File: config.mk
export PLATFORM = ihp-sg13g2
export DESIGN_NAME = port_deframer
export DESIGN_NICKNAME = d
export VERILOG_FILES = /design/src/rtl/port_deframer.sv
export SDC_FILE = /design/constraint.sdc
export NUM_CORES = 1
export LEC_CHECK = 0
export BUFFER_PORTS_ARGS = -buffer_cell sg13g2_buf_2
export CORE_MARGIN = 20
export CORE_UTILIZATION = 26
export CTS_BUF_LIST = sg13g2_buf_16
export DETAILED_ROUTE_END_ITERATION = 10
export PLACE_DENSITY = 0.5
export SLEW_MARGIN = 30
export SYNTH_ARGS = -nofsm -noshare
export SYNTH_HDL_FRONTEND = slang
export SYNTH_SLANG_ARGS = --single-unit
File: constraint.sdc
create_clock -name clk -period 6.5 [get_ports clk]
set_input_delay 0.65 -clock clk [delete_from_list [all_inputs] [get_ports clk]]
set_output_delay 0.65 -clock clk [all_outputs]
set_load 0.01 [all_outputs]
File: src/rtl/port_deframer.sv
// port_deframer
//   Consumer for one switch output port. Pops bytes from the port FIFO through
//   a 1-cycle-latency ready/read handshake into a 2-entry skid buffer, parses
//   the DA, SA, LEN, payload, FCS framing as bytes enter the buffer, and
//   streams them out with valid/ready backpressure. Reports per-packet status
//   when the FCS byte is accepted downstream.
// Ports
//   clk, reset                  clock, asynchronous active-high reset
//   ready / read / port_data    port FIFO side (data valid 1 cycle after read)
//   out_data/valid/ready        byte stream; out_sop on DA, out_eop on FCS
//   pkt_done, fcs_err           1-cycle status pulse and FCS mismatch flag
//   pkt_da, pkt_len             DA/LEN of last completed packet
//   pkt_count, err_count        saturating packet / FCS-error counters
module port_deframer #(
    parameter int DW    = 8,
    parameter int CNT_W = 16
) (
    input  logic             clk,
    input  logic             reset,
    input  logic             ready,
    output logic             read,
    input  logic [DW-1:0]    port_data,
    output logic [DW-1:0]    out_data,
    output logic             out_valid,
    input  logic             out_ready,
    output logic             out_sop,
    output logic             out_eop,
    output logic             pkt_done,
    output logic [DW-1:0]    pkt_da,
    output logic [DW-1:0]    pkt_len,
    output logic             fcs_err,
    output logic [CNT_W-1:0] pkt_count,
    output logic [CNT_W-1:0] err_count
);

    typedef enum logic [2:0] {S_DA, S_SA, S_LEN, S_PAY, S_FCS} state_t;

    state_t          r_state;
    state_t          w_state_nxt;
    logic [DW-1:0]   r_rem;
    logic [DW-1:0]   w_rem_nxt;
    logic [DW-1:0]   r_xor;
    logic [DW-1:0]   w_xor_nxt;
    logic [DW-1:0]   r_cur_da;
    logic [DW-1:0]   r_cur_len;
    logic [DW-1:0]   r_fin_da;
    logic [DW-1:0]   r_fin_len;
    logic            r_fin_err;

    // Skid buffer entries hold {sop, eop, data}; entry 0 is the head.
    logic [DW+1:0]   r_ent0;
    logic [DW+1:0]   r_ent1;
    logic [1:0]      r_cnt;
    logic            r_inflight;
    logic            w_push;
    logic            w_pop;
    logic [2:0]      w_level;
    logic [DW+1:0]   w_ent;

    assign out_valid = (r_cnt != 2'd0);
    assign out_sop   = r_ent0[DW+1];
    assign out_eop   = r_ent0[DW];
    assign out_data  = r_ent0[DW-1:0];

    assign w_push = r_inflight;
    assign w_pop  = out_valid & out_ready;
    assign w_ent  = {(r_state == S_DA), (r_state == S_FCS), port_data};

    // Occupancy after this edge's pop plus the byte already in flight. The
    // same-cycle pop is credited so a steady stream keeps 1 byte/cycle.
    assign w_level = {1'b0, r_cnt} + {2'b00, r_inflight} - {2'b00, w_pop};
    assign read    = ready & ~reset & (w_level <= 3'd1);

    always_ff @(posedge clk or posedge reset) begin
        if (reset) begin
            r_state <= S_DA;
            r_rem   <= '0;
            r_xor   <= '0;
        end else begin
            r_state <= w_state_nxt;
            r_rem   <= w_rem_nxt;
            r_xor   <= w_xor_nxt;
        end
    end

    always_comb begin
        w_state_nxt = r_state;
        w_rem_nxt   = r_rem;
        w_xor_nxt   = r_xor;
        if (w_push) begin
            w_xor_nxt = r_xor ^ port_data;
            unique case (r_state)
                S_DA: begin
                    w_xor_nxt   = port_data;
                    w_state_nxt = S_SA;
                end
                S_SA:  w_state_nxt = S_LEN;
                S_LEN: begin
                    w_rem_nxt   = port_data;
                    w_state_nxt = (port_data == '0) ? S_FCS : S_PAY;
                end
                S_PAY: begin
                    w_rem_nxt = r_rem - DW'(1);
                    if (r_rem == DW'(1)) w_state_nxt = S_FCS;
                end
                S_FCS:   w_state_nxt = S_DA;
                default: w_state_nxt = S_DA;
            endcase
        end
    end

    // Packet fields captured at parse time. A packet is at least 4 bytes and
    // the buffer holds 2, so the next FCS cannot be parsed before this one pops.
    always_ff @(posedge clk or posedge reset) begin
        if (reset) begin
            r_cur_da  <= '0;
            r_cur_len <= '0;
            r_fin_da  <= '0;
            r_fin_len <= '0;
            r_fin_err <= 1'b0;
        end else if (w_push) begin
            if (r_state == S_DA)  r_cur_da  <= port_data;
            if (r_state == S_LEN) r_cur_len <= port_data;
            if (r_state == S_FCS) begin
                r_fin_da  <= r_cur_da;
                r_fin_len <= r_cur_len;
                r_fin_err <= (r_xor != port_data);
            end
        end
    end

    always_ff @(posedge clk or posedge reset) begin
        if (reset) begin
            r_inflight <= 1'b0;
            r_cnt      <= 2'd0;
            r_ent0     <= '0;
            r_ent1     <= '0;
        end else begin
            r_inflight <= read;
            unique case ({w_push, w_pop})
                2'b10: begin
                    if (r_cnt == 2'd0) r_ent0 <= w_ent;
                    else               r_ent1 <= w_ent;
                    r_cnt <= r_cnt + 2'd1;
                end
                2'b01: begin
                    r_ent0 <= r_ent1;
                    r_cnt  <= r_cnt - 2'd1;
                end
                2'b11: begin
                    if (r_cnt == 2'd1) begin
                        r_ent0 <= w_ent;
                    end else begin
                        r_ent0 <= r_ent1;
                        r_ent1 <= w_ent;
                    end
                end
                default: ;
            endcase
        end
    end

    always_ff @(posedge clk or posedge reset) begin
        if (reset) begin
            pkt_done  <= 1'b0;
            fcs_err   <= 1'b0;
            pkt_da    <= '0;
            pkt_len   <= '0;
            pkt_count <= '0;
            err_count <= '0;
        end else begin
            pkt_done <= 1'b0;
            fcs_err  <= 1'b0;
            if (w_pop && out_eop) begin
                pkt_done <= 1'b1;
                fcs_err  <= r_fin_err;
                pkt_da   <= r_fin_da;
                pkt_len  <= r_fin_len;
                if (pkt_count != '1) pkt_count <= pkt_count + 1'b1;
                if (r_fin_err && (err_count != '1)) err_count <= err_count + 1'b1;
            end
        end
    end

endmodule

# After elaboration in Yosys (flattened, before gate mapping)
# Cells that the tools add are included.
# word_totals
reg_bits	125
input_bits	12
output_inout_bits	62
word_cells	80
# op_classes
n_addsub	7
order_cmp	1
n_eq_ne	16
muxes	14
n_bitwise	5
reduce_logical	19
# ops
operator	n
10-bit 2-to-1 mux	4
16-bit by 1-bit adder with 16-bit output, second input constant	2
16-bit != test, second input constant	2
10-bit case mux with 3 select lines	1
10-bit case mux with 2 select lines	1
8-bit case mux with 2 select lines	1
2-bit AND reduction	8
3-bit case mux with 4 select lines	1
8-bit by 1-bit equality test with 1-bit output, second input constant	1
8-bit logical NOT	1
8-bit 2-to-1 mux	1
2-bit != test, second input constant	4
8-bit != test	1
2-bit nonzero test	4
8-bit by 1-bit subtractor with 8-bit output, second input constant	1
8-bit bitwise XOR	1
3-bit by 2-bit equality test with 1-bit output, second input constant	2
3-bit 2-to-1 mux	2
2-bit by 1-bit equality test with 1-bit output, second input constant	2
2-bit equality test, second input constant	2
2-bit case mux with 2 select lines	1
2-bit by 1-bit adder with 3-bit output	1
1-bit bitwise AND	3
3-bit by 1-bit equality test with 1-bit output, second input constant	1
12 further kinds	14

# Depth between registers and ports, before layout
# Gate-level depths: netlist of run 1.
# logic_depth
depth_word	5
depth_mapped	8
mapped_depth_nobuf	6

# Least setup slack after synthesis of run 1
# OpenSTA, ideal clock, no wires.
# synth_timing
path_kind	input port to output port
startpoint	input port out_ready
endpoint	output port read
arrival_ps	1043
required_ps	5850
slack_ps	4807
path_stages	5
path_buffers	1
path_cell_list	buf_8 -> nand2b_1 -> a21oi_1 -> nor2_1 -> nor3_1
# synth_between
elab_chain_len	4
# synth_lines
element	line	text
start, declared	25	input logic out_ready,
1-bit bitwise AND	66	assign w_pop = out_valid & out_ready;
3-bit by 1-bit subtractor with 3-bit output	71	assign w_level = {1'b0, r_cnt} + {2'b00, r_inflight} - {2'b00, w_pop};
3-bit by 1-bit <= comparator with 1-bit output	72	assign read = ready & ~reset & (w_level <= 3'd1);
1-bit bitwise AND	72	
end, declared	21	output logic read,
# No other way between the ends.

==> out/qor.yml, run 1 <==
worst_slew_pin_slew_ns: 0.5004
final.setup_skew_ns: 0.007417
max-vdd-ir-drop_mv: 2.396
hold_buffers: 0
arrival_ns: 2.15
synthCells: 538
layout-drive-gt1-share_pct: 20.54
post_drt_wl_per_cell_um: 30.78
synth-seq-cells: 125
grt_pass1_vias: 4491
clkTransAtPathRegs_ns: 0.02
maxSlewViolCount: 0
endpoint_kind: "async pin"
drt_iter0_drc: 274
syn_area_per_cell_um2: 19.82
postCtsResizedCells: 0
cts_inserted_buffers: 49
final_area_um2: 13430
cts_max_level: 5
drv_fanout: 1
layout.nets: 678
drc: 0
grt_start_max_net_pins: 17
wl_mm: 20.53
worst_hold_slack_ns: 0.2852
violations: "fanout limit"
netlist_area_um2: 10660
port_buffers: 73
ys_types: 36
cpMostUsedCell: "buf_1"
hold_viol: 0
grt_pass1_wl_mm: 31.48
cp_max_fo: 8
max-cap-violations: 0
areaGrowthSynthToFinish_pct: 25.99
gp_congestion: 0.4576
grtUsageTotal_pct: 4.746
utilization_pct: 33.82
synth_area_leaders: "dfrbpq_1 (57%), mux2_1 (10%), o21ai_1 (3.9%)"
slowest_stage: "buf_1"
die_h_um: 242.5
place_area_um2: 11190
synth_most_common_cell: "dfrbpq_1"
postRouteAntennaNets: 0
ios: 74
die-width_um: 242.5
pwr_density_cell_nw_per_um2: 235.3
dr.pass1.iters: 4
core_um2: 39720
ys_seq_area_share_pct: 57.44
start_util_pct: 26.84
crit_type: "in2async"
ctsRootBufferMaster: "buf_16"
max_freq_mhz: 488.8
clkSinkCount: 125
grt_use_metal4_pct: 0
clock_path_buffers: 3
busiest_layer: "Metal2"
rows: 52
fin_crit_sh_pct: 31.47
crit_path_max_incr_delay_ns: 0.26
required_ns: 6.61
hold_path_class: "reg2reg"
antenna_found_initial: 0
rsz0062_at_grt: "no"
vias_per_cell: 6.345
outcome: "complete, but fails checks"
syn_nets: 550
max_slew_margin_pct: 80.04
vias: 4232
postCtsSetupRepairBufs: 0
synth_area_leader_cell: "dfrbpq_1"
crit_chain: "buf_2 > inv_1 > buf_1 > buf_1 > buf_1 > buf_1 > buf_1 > buf_1"
leakage_uw: 1.752
setup_viol: 0
fin_crit_ns: 2.046
overflow: 0
diodes: 0
yosys-top-cells-count: "dfrbpq_1 (125), mux2_1 (61), o21ai_1 (46), nor2_1 (31), a21oi_1 (29)"
dpl.hpwl_mm: 15.21
die_area_um2: 58800
clk_latency_ns: 0.29
critPathLaunchType: "primary input"
finalSetupTns_ns: 0
cts_tree: "built"
tap_cells: 0
metal2_usage_pct: 12.07
use_metal3_pct: 7.413
yosysTopAreaCellShare_pct: 57.44
synth_warnings: 1
synth_ff_type: "dfrbpq_1"
registers in the layout, indices dropped and copies added, names as in the netlist:
signal and flops:
err_count 16, fcs_err 1, pkt_count 16, pkt_da 8, pkt_done 1, pkt_len 8
r_cnt 2, r_cur_da 8, r_cur_len 8, r_ent0 10, r_ent1 10, r_fin_da 8
r_fin_err 1, r_fin_len 8, r_inflight 1, r_rem 8, r_state 3, r_xor 8
critical path: cells and delay by family:
kind | cells | cell delay (ns)
buf+inv | 8 | 1.49
layout by cell type (no fill, tap or decap), types with 8 or more instances in the layout:
cell      count
nand4_1      20
xnor2_1      17
buf_1        44
and2_1       10
o21ai_1      46
nor2b_1       9
a21oi_1      29
nand3_1      17
buf_16       49
dfrbpq_1    125
nor3_1        8
nor4_1       15
mux2_1       61
nand2_1      25
buf_2        73
nor2_1       31
inv_1        29
a22oi_1      11
power breakdown:
part	total, uW	internal, uW	switching (uW)
Clock	1440	1090	349
Combinational	315	152	163
Sequential	1400	1320	86.7
Total	3160	2560	599
kinds of logic after synthesis:
logic type	share of synthesized area [%]
simple gates	15.11
flops	57.44
compound gates	8.233
buf+inv	5.786
mux	10.57
xor+xnor	2.859
worst paths after layout:
kind                        startpoint       endpoint  slack, ns  depth (start not counted)
setup / recovery                 reset      pkt_da[2]       4.45                          8
hold / removal             r_cur_da[3]    r_cur_da[3]       0.29                          2
setup reg to reg            r_inflight    r_fin_da[1]       4.86                          5
hold reg to reg            r_cur_da[3]    r_cur_da[3]       0.29                          2
max in group clk             out_ready           read       4.61                          6
min in group asynchronous        reset  err_count[15]       0.68                          2
cell type report:
cell class	count	area, um^2
Multi-Input combinational cell	344	3921
Sequential cell	125	6124
Clock inverter	3	16.33
Clock buffer	49	2223
Inverter	29	166.9
Fill cell	2495	26290
Timing Repair Buffer	117	981.6
per-layer routing:
layer   part of all wire (%)  vias up  wire length, um
Metal1                     -     2239                -
Metal2                    56     1929            11510
Metal3                    43       64             8812
Metal4                   1.0        0              213
Metal5                     0        -                0
through the flow:
step	worst slack (ns)	total power (uW)	instances
after floorplan	3.503	1628	538
after global placement	4.192	1719	615
after detailed placement	4.129	1730	615
after CTS	4.443	3178	667
after global routing	4.335	3269	667
final	4.454	3160	667
(Power assumes the default switching activity.)
==> inputs of run 2 (changes only) <==
- clock period: 6.5 -> 2.1 ns (I/O delays scaled with it)
==> out/qor.yml, run 2 (synthesis gave the netlist of run 1 again) <==
dpl.hpwl_mm: 15.57
wl_mm: 20.41
max_slew_margin_pct: 81.23
r2r_setup_slack_ns: 0.76
hold-path-cell-count: 2
final_area_um2: 13480
hold_viol: 0
hold_buffers: 0
drc: 0
crit_type: "reg2out"
hold_path_class: "in2reg"
grt_start_max_net_pins: 17
postRouteAntennaNets: 0
pwr_density_cell_nw_per_um2: 723.4
utilization_pct: 33.95
core_um2: 39720
ios: 74
dr.pass1.iters: 4
grt_pass1_vias: 4486
final.setup_skew_ns: 0.01523
critPathLaunchType: "register"
max-cap-violations: 0
vias_per_cell: 6.259
cp_top_family: "buffers and inverters"
cts_max_level: 5
r2r_start: "r_inflight"
crit_path_max_incr_delay_ns: 0.20
hold_end: "r_inflight"
place_area_um2: 11250
layout.nets: 683
slowest_stage: "nor3_1"
die-width_um: 242.5
use_metal3_pct: 7.239
wl_metal4_um: 356
r2r_end: "r_rem[0]"
vias: 4206
fin_crit_sh_pct: 63.88
postCtsSetupRepairBufs: 0
diodes: 0
cts_inserted_buffers: 49
maxSlewViolCount: 0
metal2_length_mm: 11.45
die_area_um2: 58800
antenna_found_initial: 0
crit_buf_inv: 2
fin_total_pwr_uw: 9754
port_buffers: 73
pre_cts_ws_ns: 0.6702
final_cell_mix: "dfrbpq_1 (125), buf_2 (77), mux2_1 (61), buf_16 (49), o21ai_1 (46)"
leakage_uw: 1.746
postLayoutSetupSlackWorst_ns: 0.7586
layout-drive-gt1-share_pct: 21.28
outcome: "complete, but fails checks"
clk_latency_ns: 0.29
min_from: "reset"
endpoint_kind: "output pin"
die_h_um: 242.5
final_common_cell: "dfrbpq_1"
cp_max_fo: 8
finalSetupTns_ns: 0
fin_crit_ns: 1.341
max-vdd-ir-drop_mv: 5.820
overflow: 0
fillers: 2503
tap_cells: 0
crit_chain: "buf_1 > a21oi_1 > nor2_1 > nor3_1 > buf_2"
metal2_usage_pct: 12.11
required_ns: 1.89
clkTransAtPathRegs_ns: 0.02
arrival_ns: 1.13
areaGrowthSynthToFinish_pct: 26.48
max_freq_mhz: 745.5
postCtsResizedCells: 0
clkSinkCount: 125
ctsRootBufferMaster: "buf_16"
rows: 52
worst_slew_pin_slew_ns: 0.4706
setup_viol: 0
gp_congestion: 0.4574
cts_tree: "built"
grtUsageTotal_pct: 4.725
wl_metal3_mm: 8.602
busiest_layer: "Metal2"
post_drt_wl_per_cell_um: 30.37
drt_iter0_drc: 217
start_util_pct: 26.84
rsz0062_at_grt: "no"
reg2reg_depth: 6
violations: "fanout limit"
grt_pass1_wl_mm: 31.42
grt_use_metal4_pct: 0.08925
clock_path_buffers: 3
top_regs: "err_count: 16 flops, pkt_count: 16 flops"
drv_fanout: 1
-- run 2: cell count changes in the layout (fill, tap and decap cells not counted), sizes merged --
cell	before	now
buf	166	171
-- run 2: cell type report --
class	instances	area, um^2	area share, %
Sequential cell	125	6124	45.41
Inverter	29	168.7	1.251
Timing Repair Buffer	122	1032	7.656
Clock inverter	3	16.33	0.1211
Multi-Input combinational cell	344	3921	29.08
Clock buffer	49	2223	16.48
-- run 2: worst max path at each step --
stage	start	endpoint	slack [ns]	cells after the start
finish	r_inflight	read	0.76	5
global route	r_cnt[0]	r_ent1[3]	0.63	6
CTS	r_inflight	read	0.71	5
detailed placement	out_ready	pkt_da[3]	0.67	5
global placement	out_ready	pkt_da[2]	0.71	5
floorplan	reset	err_count[0]	0.59	1
-- run 2: routing by layer --
metal / up-vias / share of wire, %
Metal1: 2252 / -
Metal2: 1886 / 56
Metal3: 68 / 42
Metal4: 0 / 1.7
Metal5: - / 0
-- run 2: through the flow --
stage | hold slack [ns] | std cells
after floorplan | 0.2623 | 538
after global placement | 0.2740 | 620
after detailed placement | 0.2771 | 620
after CTS | 0.09256 | 672
after global routing | 0.09665 | 672
final | 0.1116 | 672
-- run 2: where the power goes --
part	internal (uW)	switching [uW]	total [uW]
Clock	3380	1060	4440
Combinational	474	498	972
Sequential	4080	267	4340
==> inputs of run 3 (changes only) <==
- ABC_AREA: default -> 1
- clock period: 2.1 -> 1.25 ns (I/O delays scaled with it)
==> out/qor.yml, run 3 <==
outcome: "complete, but fails checks"
violations: "fanout limit, setup timing"
grt_pass1_vias: 5237
metal2_length_mm: 11.54
synth_warnings: 1
ys_types: 29
drc: 0
clkSinkCount: 125
final_cell_count_no_fill: 874
wl_mm: 21.89
setup_viol: 32
grtUsageTotal_pct: 5.104
leakage_uw: 1.655
layout.nets: 883
wl_metal4_um: 267
max-vdd-ir-drop_mv: 16.29
synth_area_leaders: "dfrbpq_1 (58%), nand2_1 (8.0%), nand3_1 (5.4%)"
fin_crit_sh_pct: 113.8
worst_hold_slack_ns: 0.07919
syn_area_per_cell_um2: 16.96
core_um2: 39440
worst_slew_pin_slew_ns: 0.1730
dr.pass1.iters: 4
final_common_cell: "dfrbpq_1"
ctsRootBufferMaster: "buf_16"
pre_cts_ws_ns: -0.2129
synth_area_leader_cell: "dfrbpq_1"
vias: 4894
max-cap-violations: 0
cts_tree: "built"
drv_fanout: 1
top_regs: "err_count: 16 flops, pkt_count: 16 flops"
hold_path_class: "in2reg"
overflow: 0
yosys-top-cells-count: "dfrbpq_1 (125), nand2_1 (115), nand3_1 (63), inv_1 (62), o21ai_1 (52)"
final_area_um2: 14600
required_ns: 1.41
netlist_area_um2: 10500
grt_start_max_net_pins: 17
startpoint: "err_count[1]"
cts_max_level: 5
synth-seq-cells: 125
endpoint_kind: "register"
max_freq_mhz: 703.2
synthCells: 619
tap_cells: 0
grt_pass1_wl_mm: 34.42
clkTransAtPathRegs_ns: 0.02
final.setup_skew_ns: 0.005575
pwr_density_cell_nw_per_um2: 1257
diodes: 0
wl_metal3_mm: 10.09
r2r_end: "err_count[7]"
areaGrowthSynthToFinish_pct: 39.11
dpl.hpwl_mm: 16.07
p_sw_share_pct: 21.36
dp_cells: 790
clk_latency_ns: 0.28
cts_inserted_buffers: 49
post_drt_wl_per_cell_um: 25.05
port_buffers: 73
seq_power_share_pct: 42.7
reg2reg_depth: 15
clock_path_buffers: 3
critPathLaunchType: "register"
fin_crit_ns: 1.422
ios: 74
syn_nets: 631
combinationalPowerShare_pct: 16.3
intPower_uw: 14430
max_slew_margin_pct: 93.10
postRouteAntennaNets: 0
antenna_found_initial: 0
vias_per_cell: 5.600
postLayoutSetupSlackWorst_ns: -0.1721
gp_congestion: 0.4971
rsz0062_at_grt: "yes"
hold_viol: 0
rows: 52
drt_iter0_drc: 192
place_area_um2: 12050
die-width_um: 240.9
layout-drive-gt1-share_pct: 25.06
start_util_pct: 26.62
p_sw_uw: 3920
r2r_setup_slack_ns: -0.17
die_h_um: 240.9
arrival_ns: 1.58
r2r_start: "err_count[1]"
ys_seq_area_share_pct: 58.33
synth_most_common_cell: "dfrbpq_1"
die_area_um2: 58050
crit_type: "reg2reg"
synth_ff_type: "dfrbpq_1"
pwr-share-clk_pct: 41.0
cp-endpoint: "err_count[7]"
final_cell_mix: "dfrbpq_1 (118), buf_1 (114), buf_2 (105), nand2_1 (92)"
maxSlewViolCount: 0
yosysTopAreaCellShare_pct: 58.33
cp_max_fo: 8
run 3: cell types whose count changed in the layout (fill, tap and decap cells not counted), moves of 28 or more:
cell and change:
nand2_1 +67, nand3_1 +46, mux2_1 -49, buf_1 +70, inv_1 +35, buf_2 +28
run 3: power groups by stage:
stage	clock network, uW	registers, uW	logic (uW)
2_1_floorplan	0	7870	1630
3_3_place_gp	0	7870	2890
3_5_place_dp	0	7880	2900
4_1_cts	7600	7850	3000
5_1_grt	7810	7950	3390
6_report	7530	7830	2990
run 3: metrics by stage:
stage	power [uW]	setup TNS, ns	util (%)
floorplan	9509	-9.754	-
global placement	10760	-4.915	30.56
detailed placement	10780	-5.334	30.56
CTS	18450	-4.550	36.90
global route	19150	-9.554	37.03
finish	18360	-4.799	37.03
run 3: timing repair:
item	CTS	global route
pin swaps	8	6
resized for setup	11	15
setup buffers	53	4
hold buffers	1	0
setup endpoints to repair	32	44
hold endpoints to repair	1	0
run 3: cells by family after synthesis:
family | share of synthesized area (%)
buf+inv | 6.049
simple gates | 20.38
compound gates | 9.156
xor+xnor | 4.010
mux | 2.074
flops | 58.33
run 3: worst min path at each step:
stage,from,endpoint,slack [ns],cells after the start
detailed placement,r_fin_da[5],r_fin_da[5],0.28,2
CTS,out_ready,r_cnt[1],0.05,3
finish,out_ready,r_cnt[1],0.08,3
global route,out_ready,r_cnt[1],0.08,3
floorplan,port_data[1],r_ent0[1],0.23,2
global placement,r_ent1[8],r_ent1[8],0.28,2
run 3: area by class of cell:
type / count / area [um^2]
fillers: 2518 / 24830
flip-flops and latches: 125 / 6136
multi-input cells: 401 / 3854
clock buffers: 49 / 2223
repair buffers: 232 / 2016
inverters: 62 / 348.4
clock inverters: 5 / 27.22
run 3: metal layers:
metal,part of all wire (%),GRT usage (%)
Metal2,53,12.08
Metal3,46,8.679
Metal4,1.2,0
Metal5,0,0
run 3: worst max-delay path, cell delays in order (launching register included):
cell and delay (ns):
dfrbpq_2 0.18, nand2_2 0.06, nor2b_2 0.07, nand2_2 0.06, nor2b_2 0.07, nand2_2 0.06
nor2b_2 0.07, nand2_2 0.06, nor2b_2 0.06, nand4_1 0.15, nor3_2 0.12, nand2_2 0.10
nand2_2 0.07, buf_8 0.10, nand2_2 0.05, nand2_2 0.03
